[config.mk]
export PLATFORM = asap7
export DESIGN_NAME = set_array_ctrl
export DESIGN_NICKNAME = d
export VERILOG_FILES = /design/src/rtl/set_array_ctrl.sv
export SDC_FILE = /design/constraint.sdc
export NUM_CORES = 1
export LEC_CHECK = 0
export ABC_AREA = 1
export BUFFER_PORTS_ARGS = -buffer_cell BUFx2_ASAP7_75t_R
export CAP_MARGIN = 10
export CORE_MARGIN = 3
export CORE_UTILIZATION = 50
export CORNER = BC
export DETAILED_ROUTE_END_ITERATION = 16
export MAX_ROUTING_LAYER = M5
export PLACE_DENSITY = 0.89
export SYNTH_ARGS = -nofsm -noshare
export SYNTH_HDL_FRONTEND = slang
export SYNTH_SLANG_ARGS = --single-unit
[constraint.sdc]
# times in ps, capacitances in fF
create_clock -name clk -period 330 [get_ports clk]
set_input_delay 16.5 -clock clk [delete_from_list [all_inputs] [get_ports clk]]
set_output_delay 16.5 -clock clk [all_outputs]
set_load 1 [all_outputs]
[src/rtl/set_array_ctrl.sv]
// set_array_ctrl: arbitration and sequencing front-end for the cache set array SRAM.
// Requester 0 (pipeline) and requester 1 (refill/maintenance) share the single SRAM
// port with round-robin arbitration on ties. Read data is registered one cycle after grant.
// Optional feature macro: SET_ARRAY_CTRL_INIT_SWEEP_EN -- when defined, the whole array
// is written to zero after every reset before any request is accepted.
module set_array_ctrl #(
    parameter int CACHE_ADDR_WIDTH = 9,
    parameter int SET_SIZE         = 111
) (
    input  logic                        clk,
    input  logic                        rst_n,
    input  logic                        r0_req,
    input  logic                        r0_we,
    input  logic [CACHE_ADDR_WIDTH-1:0] r0_addr,
    input  logic [SET_SIZE-1:0]         r0_wd,
    output logic                        r0_gnt,
    output logic                        r0_rvalid,
    input  logic                        r1_req,
    input  logic                        r1_we,
    input  logic [CACHE_ADDR_WIDTH-1:0] r1_addr,
    input  logic [SET_SIZE-1:0]         r1_wd,
    output logic                        r1_gnt,
    output logic                        r1_rvalid,
    output logic [SET_SIZE-1:0]         rdata,
    output logic                        init_done,
    output logic [CACHE_ADDR_WIDTH-1:0] sram_addr,
    output logic [SET_SIZE-1:0]         sram_wd,
    output logic                        sram_we,
    output logic                        sram_re,
    input  logic [SET_SIZE-1:0]         sram_rd
);

`ifdef SET_ARRAY_CTRL_INIT_SWEEP_EN
    typedef enum logic [1:0] {
        BOOT  = 2'd0,
        SWEEP = 2'd1,
        RUN   = 2'd2
    } state_t;
`else
    typedef enum logic [1:0] {
        BOOT  = 2'd0,
        RUN   = 2'd2
    } state_t;
`endif

    state_t state;
    logic   last_winner;
    logic   in_run;

`ifdef SET_ARRAY_CTRL_INIT_SWEEP_EN
    logic [CACHE_ADDR_WIDTH-1:0] sweep_idx;
`endif

    assign in_run = (state == RUN);

    // A lone requester always wins; on a tie the requester that did not win last time goes.
    assign r0_gnt = in_run & r0_req & (~r1_req | last_winner);
    assign r1_gnt = in_run & r1_req & (~r0_req | ~last_winner);

    // SRAM pins follow the granted requester, or the sweep counter while clearing the array.
    always_comb begin
        sram_addr = '0;
        sram_wd   = '0;
        sram_we   = 1'b0;
        sram_re   = 1'b0;
        if (r0_gnt) begin
            sram_addr = r0_addr;
            sram_wd   = r0_we ? r0_wd : '0;
            sram_we   = r0_we;
            sram_re   = ~r0_we;
        end else if (r1_gnt) begin
            sram_addr = r1_addr;
            sram_wd   = r1_we ? r1_wd : '0;
            sram_we   = r1_we;
            sram_re   = ~r1_we;
`ifdef SET_ARRAY_CTRL_INIT_SWEEP_EN
        end else if (state == SWEEP) begin
            sram_addr = sweep_idx;
            sram_we   = 1'b1;
`endif
        end
    end

    // Sequencer: leave BOOT after reset, optionally clear the array, then arbitrate in RUN.
    always_ff @(posedge clk or negedge rst_n) begin
        if (!rst_n) begin
            state       <= BOOT;
            init_done   <= 1'b0;
            last_winner <= 1'b1;
`ifdef SET_ARRAY_CTRL_INIT_SWEEP_EN
            sweep_idx   <= '0;
`endif
        end else begin
            case (state)
                BOOT: begin
`ifdef SET_ARRAY_CTRL_INIT_SWEEP_EN
                    state     <= SWEEP;
                    sweep_idx <= '0;
`else
                    state     <= RUN;
                    init_done <= 1'b1;
`endif
                end
`ifdef SET_ARRAY_CTRL_INIT_SWEEP_EN
                SWEEP: begin
                    sweep_idx <= sweep_idx + 1'b1;
                    if (sweep_idx == {CACHE_ADDR_WIDTH{1'b1}}) begin
                        state     <= RUN;
                        init_done <= 1'b1;
                    end
                end
`endif
                RUN: begin
                    if (r0_gnt) begin
                        last_winner <= 1'b0;
                    end else if (r1_gnt) begin
                        last_winner <= 1'b1;
                    end
                end
                default: begin
                    state     <= BOOT;
                    init_done <= 1'b0;
                end
            endcase
        end
    end

    // Capture read data at the grant edge and pulse the owner's rvalid for one cycle.
    always_ff @(posedge clk or negedge rst_n) begin
        if (!rst_n) begin
            r0_rvalid <= 1'b0;
            r1_rvalid <= 1'b0;
            rdata     <= '0;
        end else begin
            r0_rvalid <= r0_gnt & ~r0_we;
            r1_rvalid <= r1_gnt & ~r1_we;
            if ((r0_gnt & ~r0_we) | (r1_gnt & ~r1_we)) begin
                rdata <= sram_rd;
            end
        end
    end

endmodule

# --- Yosys cells after proc, flatten, opt, wreduce, memory -nomap -nowiden ---
# Cells that the tools add are included.
totals:
  ff_bits: 117
  inputBits: 357
  out_inout_bits: 238
  wordCells: 38
op_classes:
  n_eq_ne: 1
  mux: 14
  bitwise: 14
  reduce_logical: 3
op_table:
  columns: ["operator", "n"]
  rows:
  - ["two-way mux 111 bit", 4]
  - ["two-way mux 9 bit", 2]
  - ["AND 1 bit", 6]
  - ["two-way mux 1 bit", 6]
  - ["inverter 1 bit", 5]
  - ["one-hot mux 2 bit (2 select lines)", 1]
  - ["OR 1 bit", 3]
  - ["== test 2 bit (second input constant)", 1]
  - ["logical NOT 2 bit", 1]
  - ["one-hot mux 1 bit (2 select lines)", 1]
  - ["AND reduction 2 bit", 1]
  - ["nonzero test 2 bit", 1]

# --- Longest topological paths before layout ---
# Gate-level depths: netlist (run 1).
depth:
  depth_word: 5
  mapped_depth: 8
  ltp_nobuf: 6

# --- Worst setup path before layout (run 1) ---
# OpenSTA, ideal clock, no wires.
synth_path:
  path_kind: "reg2out"
  start: "register last_winner"
  end: "output sram_wd[100]"
  t_arrival_ps: 162.2
  required_time_ps: 313.5
  slack_ps: 151.3
  path_stages_with_launch: 9
  path_buffers: 2
  path_cell_list: "DFFASRHQNx1 INVx2 NAND2x2 NAND2x2 INVx1 NAND2x1 BUFx4f BUFx4f OAI22x1"
synth_via:
  elab_chain_cells: 5
  word_cells_on_any_way: 7
  cone_classes: "mux (2); bitwise (5)"
synth_rtl:
  columns: ["item", "line_no", "text"]
  rows:
  - ["start: declaration", "47", "logic last_winner;"]
  - ["start signal: assignment", "89", "last_winner <= 1'b1;"]
  - ["start signal: assignment", "115", "last_winner <= 1'b0;"]
  - ["start signal: assignment", "117", "last_winner <= 1'b1;"]
  - ["inverter 1 bit", "58", "assign r1_gnt = in_run & r1_req & (~r0_req | ~last_winner);"]
  - ["OR 1 bit", "58", null]
  - ["AND 1 bit", "58", null]
  - ["two-way mux 111 bit", "71", "end else if (r1_gnt) begin"]
  - ["two-way mux 111 bit *", "66", "if (r0_gnt) begin"]
  - ["end: declaration", "27", "output logic [SET_SIZE-1:0] sram_wd,"]
# Mark *: on every way between the ends. The rest lies on a longest branch, timed or not.

# --- Worst setup path after layout (run 1) ---
layout_path:
  start: "register last_winner"
  end: "output sram_wd[22]"
# The elaborated chain is that of the path after synthesis.

==> flow_summary.json, run 1 <==
{
  "ant_nets": 0,
  "synth_top_area_cell": "DFFASRHQNx1",
  "synth_top_area_share": 0.346,
  "vias": 16500,
  "final_max_slew_viol_count": 0,
  "fin_area_um2": 210,
  "syn_inst": 1003,
  "grt_pass1_vias": 14000,
  "synth_fa_ha_area_frac": 0,
  "setup-violations-final": 0,
  "die_w_um": 21.9,
  "final.min_clock_period_ps": 324,
  "numCtsBuffers": 17,
  "cts_root_buf": "BUFx4",
  "path_cells": "INVx2 > NAND2x2 > NAND2x2 > INVx1 > NAND2x2 > BUFx3 > OAI22x1 > BUFx2",
  "m3_length_mm": 3.75,
  "tightestPinTransition_ps": 138,
  "cts_buffer_depth": 2,
  "start_kind": "flop",
  "cts_max_level": 4,
  "grt_setup_unrepaired": "false",
  "crit_fanout": 28,
  "synthToLayoutAreaGrowth_pct": 66.6,
  "antennaDiodeCount": 0,
  "cts.sinks": 115,
  "grt_pass1_wl_mm": 10.4,
  "finalHoldViolCount": 0,
  "drt_iter0_drc": 426,
  "postPlaceCellArea_um2": 174,
  "clkTransAtPathRegs_ps": 11,
  "clkLatencyLatePin_ps": 61,
  "pin_count": 595,
  "start_util": 0.517,
  "synth-simple-area-share": 0.233,
  "m4_wirelength_mm": 1.88,
  "vias_per_cell": 7.41,
  "utilization": 0.861,
  "yosysUniqueCellTypes": 19,
  "crit_required_ps": 314,
  "drv_cap": 0,
  "crit_buf_inv": 4,
  "end_kind": "output pin",
  "synth_comb_area_leader": "compound AO/OA/AOI/OAI gates",
  "die_area_um2": 478,
  "fp.dieH_um": 21.9,
  "drive_gt1_frac": 0.512,
  "detail_route.wl_per_cell_um": 3.81,
  "cts_tree": "built",
  "fin_skew_ps": 3.39,
  "final_cell_mix": "1009 x BUFx2, 341 x INVx1, 116 x NAND2x1, 116 x TIEHIx1, 115 x DFFASRHQNx1",
  "dp_hpwl_mm": 5.16,
  "synthesis.area_um2": 126,
  "placementRows": 57,
  "io_buffers": 594,
  "gp_congestion": 0.773,
  "peakVddDrop_mv": 6.14,
  "finalNonFillerCells": 2230,
  "slew_headroom": 0.570,
  "crit_family": "buffers and inverters",
  "path_class": "flop to output pin",
  "nets": 2460,
  "cpMostUsedCell": "NAND2x2",
  "fmax_mhz": 3090,
  "syn_area_per_cell_um2": 0.125,
  "synth_compound_area_frac": 0.242,
  "layout_commonest_cell": "BUFx2",
  "synth-seq-area-share": 0.346,
  "wl_m2_mm": 1.78,
  "overflow": 0,
  "top_layer": "M5",
  "ys_warn_count": 1,
  "min_period_over_period": 0.982,
  "netlist_top_cells_area": "DFFASRHQNx1 35%, NAND3x1 14%, OAI22x1 13%",
  "p_leak_nw": 116,
  "design.core.area_um2": 244,
  "hp-class": "primary input to flop",
  "status": "complete, no violations",
  "final.setup.tns_ps": 0,
  "firstDrtPassIters": 4,
  "wl_mm": 8.51,
  "worst_ep_arrival_time_ps": 308,
  "power_density_nw_per_um2": 11500,
  "ys_seq_elements": 115,
  "drc": 0,
  "global_route.usage.total": 0.240,
  "grt_max_degree": 53,
  "synthXorXnorAreaFrac": 0,
  "max_stage_delay_ps": 54,
  "slowest_stage": "DFFASRHQNx1",
  "dpl.cell_count": 1785
}
-- cells in the mapped netlist (all sizes together) --
cell	number
INV	343
NAND2	119
DFFASRHQN	115
NAND3	113
OAI21	111
OAI22	111
BUF	74
AO22	9
NOR2	5
AO21	1
NOR3	1
TIEHI	1
-- area by class of cell --
class	count	area (um^2)
clock inverters	7	0.554
inverters	343	15.0
repair buffers	1039	77.2
well taps	114	3.32
flip-flops and latches	115	43.6
multi-input cells	471	60.4
fillers	738	33.8
tie cells	116	5.07
clock buffers	25	4.52
-- worst min-delay path, stage by stage --
cell	delay, ps
BUFx2	11
BUFx2	12
BUFx2	13
OAI21x1	5
BUFx2	12
NAND2x1	7
-- layer usage --
layer | vias up | GRT usage
M3 | 2605 | 0.349
M2 | 8079 | 0.285
M5 | 0 | 0.127
M1 | 5150 | -
M7 | - | -
M4 | 697 | 0.159
M6 | 0 | -
-- where the power goes --
group	leakage [nW]	switching, mW	internal (mW)
logic	98.1	0.605	0.505
registers	13.1	0.0559	0.600
clock network	4.57	0.262	0.383
-- flip-flops by register name, summed over array words and instances, names as in the netlist --
signal / count
r1_rvalid: 1
init_done: 1
last_winner: 1
rdata: 111
r0_rvalid: 1
-- repair_timing --
action                                  4_1_cts  5_1_grt
pin swaps                                     1        0
endpoints found under the setup margin       96       48
hold buffers                                365       47
resized for setup                             0        1
endpoints found under the hold margin       143       45
setup buffers                                 0        0
cloned                                        1        0
-- path summary, 6_finish.rpt --
kind / cells after the start / end / startpoint / slack, ps
max reg2reg: 8 / rdata[48]$_DFFE_PN0P_ / last_winner$_DFFE_PN1P_ / 58
max: 8 / sram_wd[22] / last_winner$_DFFE_PN1P_ / 6
max in group asynchronous: 5 / rdata[99]$_DFFE_PN0P_ / rst_n / 270
min in group asynchronous: 5 / last_winner$_DFFE_PN1P_ / rst_n / 10
min reg2reg: 3 / rdata[3]$_DFFE_PN0P_ / rdata[3]$_DFFE_PN0P_ / 56
min: 6 / rdata[11]$_DFFE_PN0P_ / sram_rd[11] / 2
-- stage by stage --
stage                     setup slack (ps)  hold slack (ps)  power, mW
after global placement                57.8             28.2       1.49
after detailed placement              56.2             28.5       1.50
after CTS                             9.15            -34.0       2.27
final                                 5.91             2.16       2.41
after floorplan                        151            -9.29       1.14
after global routing                 0.392            0.276       2.44
-- logic make-up after synthesis --
family / Yosys count
compound gates: 232
buf+inv: 417
other cells: 1
flops: 115
simple gates: 238
Note: power is estimated with default switching activity, not from simulation.
==> inputs of run 2 (changes only) <==
CORE_AREA = 1 1 19.5 19.7   (was unset)
CORE_MARGIN = unset   (was 3)
CORE_UTILIZATION = unset   (was 50)
DIE_AREA = 0 0 20.5 20.7   (was unset)
PLACE_DENSITY = 0.69   (was 0.89)
clock period = 380 ps   (was 330 ps; I/O delays follow)
==> run 2 against run 1 <==
Sequential share of layout area rose by 0.27 points. Clock skew grew 2.8 ps. Utilization shrank 25 points. Critical path type unchanged. Clock-buffer cell count shrank 7. Power decreased by 21%. Critical endpoint is now sram_wd[2]. Cell area down 1.3%. Sequential power fell by 16%. Combinational power is 24% lower. Die area decreased by 11%. Flip-flop and latch count stayed put. Routed wire length shrank 37%.
==> flow_summary.json, run 2 (synthesized netlist as in run 1, its figures left out) <==
{
  "timing.rr.start": "last_winner$_DFFE_PN1P_",
  "postPlaceCellArea_um2": 175,
  "power_mw": 1.91,
  "slew_headroom": 0.518,
  "crit_required_ps": 361,
  "final.setup.tns_ps": 0,
  "final_cell_mix": "965 x BUFx2, 341 x INVx1, 116 x TIEHIx1",
  "top_register": "rdata",
  "cts_buffer_depth": 2,
  "fin_area_um2": 207,
  "crit_family": "simple AND/OR/NAND/NOR gates",
  "r2r_slack_ps": 104,
  "vias_per_cell": 6.24,
  "peakVddDrop_mv": 3.88,
  "grt_pass1_wl_mm": 7.73,
  "crit_fanout": 24,
  "finalNonFillerCells": 2212,
  "placementRows": 68,
  "die_w_um": 20.5,
  "overflow": 0,
  "worst_ep_arrival_time_ps": 340,
  "min_period_over_period": 0.946,
  "cts_root_buf": "BUFx4",
  "fmax_mhz": 2780,
  "drt_iter0_drc": 270,
  "global_route.usage.total": 0.194,
  "grt_max_degree": 46,
  "cts_max_level": 4,
  "path_cells": "NAND2x1 > INVx1 > NOR2x1 > NAND2x2 > BUFx3 > OAI22x1 > BUFx2",
  "cts.sinks": 115,
  "final.min_clock_period_ps": 359,
  "clkTransAtPathRegs_ps": 14,
  "cp-startpoint": "last_winner$_DFFE_PN1P_",
  "antennaDiodeCount": 0,
  "start_kind": "flop",
  "io_buffers": 594,
  "gp_congestion": 0.728,
  "tightestPinTransition_ps": 154,
  "min_from": "sram_rd[72]",
  "hold-worst-slack_ps": 1.01,
  "numCtsBuffers": 17,
  "clkLatencyLatePin_ps": 63,
  "status": "complete, no violations",
  "end_kind": "output pin",
  "die_area_um2": 424,
  "ant_nets": 0,
  "p_leak_nw": 114,
  "start_util": 0.371,
  "grt_setup_unrepaired": "false",
  "drv_cap": 0,
  "nets": 2420,
  "drc": 0,
  "final_max_slew_viol_count": 0,
  "layout_commonest_cell": "BUFx2",
  "cts_tree": "built",
  "firstDrtPassIters": 4,
  "cts_setup_buffers": 0,
  "setup-violations-final": 0,
  "synthToLayoutAreaGrowth_pct": 64.5,
  "dpl.cell_count": 1810,
  "vias": 13800,
  "largest_reg_flops": 111,
  "pin_count": 595,
  "power_density_nw_per_um2": 9200,
  "fin_skew_ps": 6.24,
  "design.core.area_um2": 339,
  "dp_hpwl_mm": 4.17,
  "crit_buf_inv": 3,
  "wl_mm": 5.37,
  "detail_route.wl_per_cell_um": 2.43,
  "slowest_stage": "DFFASRHQNx1",
  "path_class": "flop to output pin",
  "max_stage_delay_ps": 54,
  "drive_gt1_frac": 0.502,
  "final.fill_count": 1650,
  "hp-class": "primary input to flop",
  "grt_pass1_vias": 13300,
  "finalHoldViolCount": 0,
  "fp.dieH_um": 20.7
}
run 2: what timing repair did:
action	in CTS	in global routing
hold endpoints to repair	154	7
hold buffers	363	7
resized for setup	0	0
run 2: routing by layer:
layer,part of all wire,global-route usage,wire length [um],vias to the layer above
M6,0,-,0,0
M1,-,-,-,5069
M3,0.43,0.273,2290,1328
M5,0.11,0.0962,605,0
M2,0.29,0.294,1570,6981
M7,0,-,0,-
M4,0.17,0.0788,912,435
run 2: final timing paths:
kind | endpoint | cells after the start
max reg2reg | rdata[43]$_DFFE_PN0P_ | 8
min in group asynchronous | rdata[71]$_DFFE_PN0P_ | 3
max | sram_wd[2] | 7
max in group asynchronous | rdata[42]$_DFFE_PN0P_ | 4
min | rdata[72]$_DFFE_PN0P_ | 6
min reg2reg | rdata[50]$_DFFE_PN0P_ | 3
run 2: layout make-up:
type                       count  area (um^2)  area share
inverter                     343         15.0      0.0726
multi-input combinational    470         60.3       0.291
timing repair buffer        1000         74.2       0.358
clock buffer                  18         3.44      0.0166
sequential                   115         43.6       0.211
tie                          116         5.07      0.0245
clock inverter                14         1.47     0.00711
tap                          136         3.97      0.0192
run 2: worst register-to-register path, stage delays in order, from the launching register on:
cell and delay [ps]:
DFFASRHQNx1 54, NAND2x1 26, INVx1 20, NOR3x2 40, BUFx6f 48, OAI21x1 34
BUFx2 17, NAND2x1 8, BUFx2 13
run 2: report_power, final:
group / switching (mW) / internal [mW]
logic: 0.439 / 0.405
clock network: 0.232 / 0.275
registers: 0.0327 / 0.521
run 2: stage by stage:
stage,utilization,setup WS (ps)
2_1_floorplan,-,199
3_5_place_dp,0.517,98.2
3_3_place_gp,0.517,102
5_1_grt,0.611,7.86
6_report,0.611,20.6
4_1_cts,0.609,30.1
==> inputs of run 3 (changes only) <==
RECOVER_POWER = 25   (was unset)
==> run 3 against run 2 <==
Sequential share of layout area hardly changed. Clock-buffer cell count stayed put. Setup slack better by 1.9 ps. Via count is 0.39% higher. Sequential power hardly changed. Worst hold slack hardly changed. Clock skew is 0.061 ps lower. First-iteration DRC count is 2.6% lower. Clock power hardly changed. Register-to-register slack hardly changed. Cell area hardly changed.
==> flow_summary.json, run 3 (synthesized netlist as in run 1, its figures left out) <==
{
  "pre_cts_ws_ps": 98.2,
  "worst_ep_arrival_time_ps": 339,
  "start_kind": "flop",
  "status": "complete, no violations",
  "numCtsBuffers": 17,
  "finalHoldViolCount": 0,
  "utilization": 0.610,
  "crit_fanout": 24,
  "clkPwrFrac": 0.267,
  "power_density_nw_per_um2": 9210,
  "clkTransAtPathRegs_ps": 14,
  "vias_per_cell": 6.27,
  "dpl.cell_count": 1810,
  "r2r_slack_ps": 106,
  "slew_headroom": 0.522,
  "finalNonFillerCells": 2212,
  "wl_mm": 5.38,
  "antennaDiodeCount": 0,
  "end_kind": "output pin",
  "grt_max_degree": 46,
  "postPlaceCellArea_um2": 175,
  "drt_iter0_drc": 263,
  "final.fill_count": 1650,
  "grt_pass1_wl_mm": 7.73,
  "largest_reg_flops": 111,
  "internal_power_mw": 1.20,
  "path_class": "flop to output pin",
  "peakVddDrop_mv": 3.88,
  "final_max_slew_viol_count": 0,
  "p_leak_nw": 114,
  "cts.sinks": 115,
  "fin_area_um2": 207,
  "setup_ws_ps": 22.5,
  "top_register": "rdata",
  "gp_congestion": 0.728,
  "firstDrtPassIters": 4,
  "vias": 13900,
  "dp_hpwl_mm": 4.17,
  "fin_skew_ps": 6.17,
  "p_comb_frac": 0.443,
  "die_w_um": 20.5,
  "grt_pass1_vias": 13300,
  "clkLatencyLatePin_ps": 63,
  "final.setup.tns_ps": 0,
  "multi_input_area_um2": 60.3,
  "pin_count": 595,
  "drive_gt1_frac": 0.502,
  "cts_tree": "built",
  "swShare": 0.369,
  "min_period_over_period": 0.941,
  "ctsResizeCount": 0,
  "synthToLayoutAreaGrowth_pct": 64.5,
  "ant_nets": 0,
  "seq_area_um2": 43.6,
  "setup-violations-final": 0,
  "die_area_um2": 424,
  "tightestPinTransition_ps": 153,
  "fp.dieH_um": 20.7,
  "drc": 0,
  "global_route.usage.total": 0.194,
  "overflow": 0,
  "final_cell_mix": "968 x BUFx2, 341 x INVx1, 116 x TIEHIx1",
  "drv_cap": 0,
  "hp-class": "primary input to flop",
  "fmax_mhz": 2800,
  "start_util": 0.371,
  "cts_root_buf": "BUFx4",
  "placementRows": 68,
  "crit_required_ps": 361,
  "detail_route.wl_per_cell_um": 2.43,
  "p_sw_mw": 0.704,
  "seq_power_share": 0.291,
  "final.min_clock_period_ps": 358,
  "cts_max_level": 4,
  "layout_commonest_cell": "BUFx2",
  "grt_setup_unrepaired": "false",
  "cts_buffer_depth": 2,
  "nets": 2420,
  "io_buffers": 594,
  "design.core.area_um2": 339
}
## run 3: metal layers
layer  wire, um  vias up  global-route usage
M2         1570     7018               0.294
M6            0        0                   -
M7            0        -                   -
M3         2300     1341               0.273
M5          606        0              0.0962
M1            -     5069                   -
M4          907      439              0.0788
## run 3: layout make-up
type,instances,area share
flip-flops and latches,115,0.211
well taps,136,0.0192
clock inverters,14,0.00711
tie cells,116,0.0245
multi-input cells,470,0.291
repair buffers,1000,0.358
inverters,343,0.0726
clock buffers,18,0.0166
## run 3: worst max-delay path, stage by stage, from the launching register on
cell	delay, ps
DFFASRHQNx1	54
NAND2x1	25
INVx1	20
NOR2x1	32
NAND2x2	43
BUFx3	44
OAI22x1	17
BUFx2	18
## run 3: worst paths after layout
check,end,start,cells after the start
max,sram_wd[2],last_winner$_DFFE_PN1P_,7
min,rdata[72]$_DFFE_PN0P_,sram_rd[72],6
max reg2reg,rdata[43]$_DFFE_PN0P_,last_winner$_DFFE_PN1P_,8
min reg2reg,rdata[50]$_DFFE_PN0P_,rdata[50]$_DFFE_PN0P_,3
max in group asynchronous,rdata[47]$_DFFE_PN0P_,rst_n,4
min in group asynchronous,rdata[71]$_DFFE_PN0P_,rst_n,3
## run 3: repair_timing
action	CTS	global route
setup buffers	0	0
hold buffers	363	7
hold endpoints to repair	154	7
## run 3: power by group through the flow
stage	clock, mW	combinational, mW	sequential (mW)
after global placement	0	0.727	0.560
after detailed placement	0	0.730	0.561
after global routing	0.523	0.878	0.558
final	0.508	0.843	0.554
after floorplan	0	0.434	0.558
after CTS	0.508	0.832	0.553
## run 3: stage by stage
stage	total power [mW]	hold WS, ps
6_report	1.91	0.983
5_1_grt	1.96	0.0821
4_1_cts	1.89	0.0250
3_5_place_dp	1.29	30.8
3_3_place_gp	1.29	30.6
2_1_floorplan	0.992	-6.79
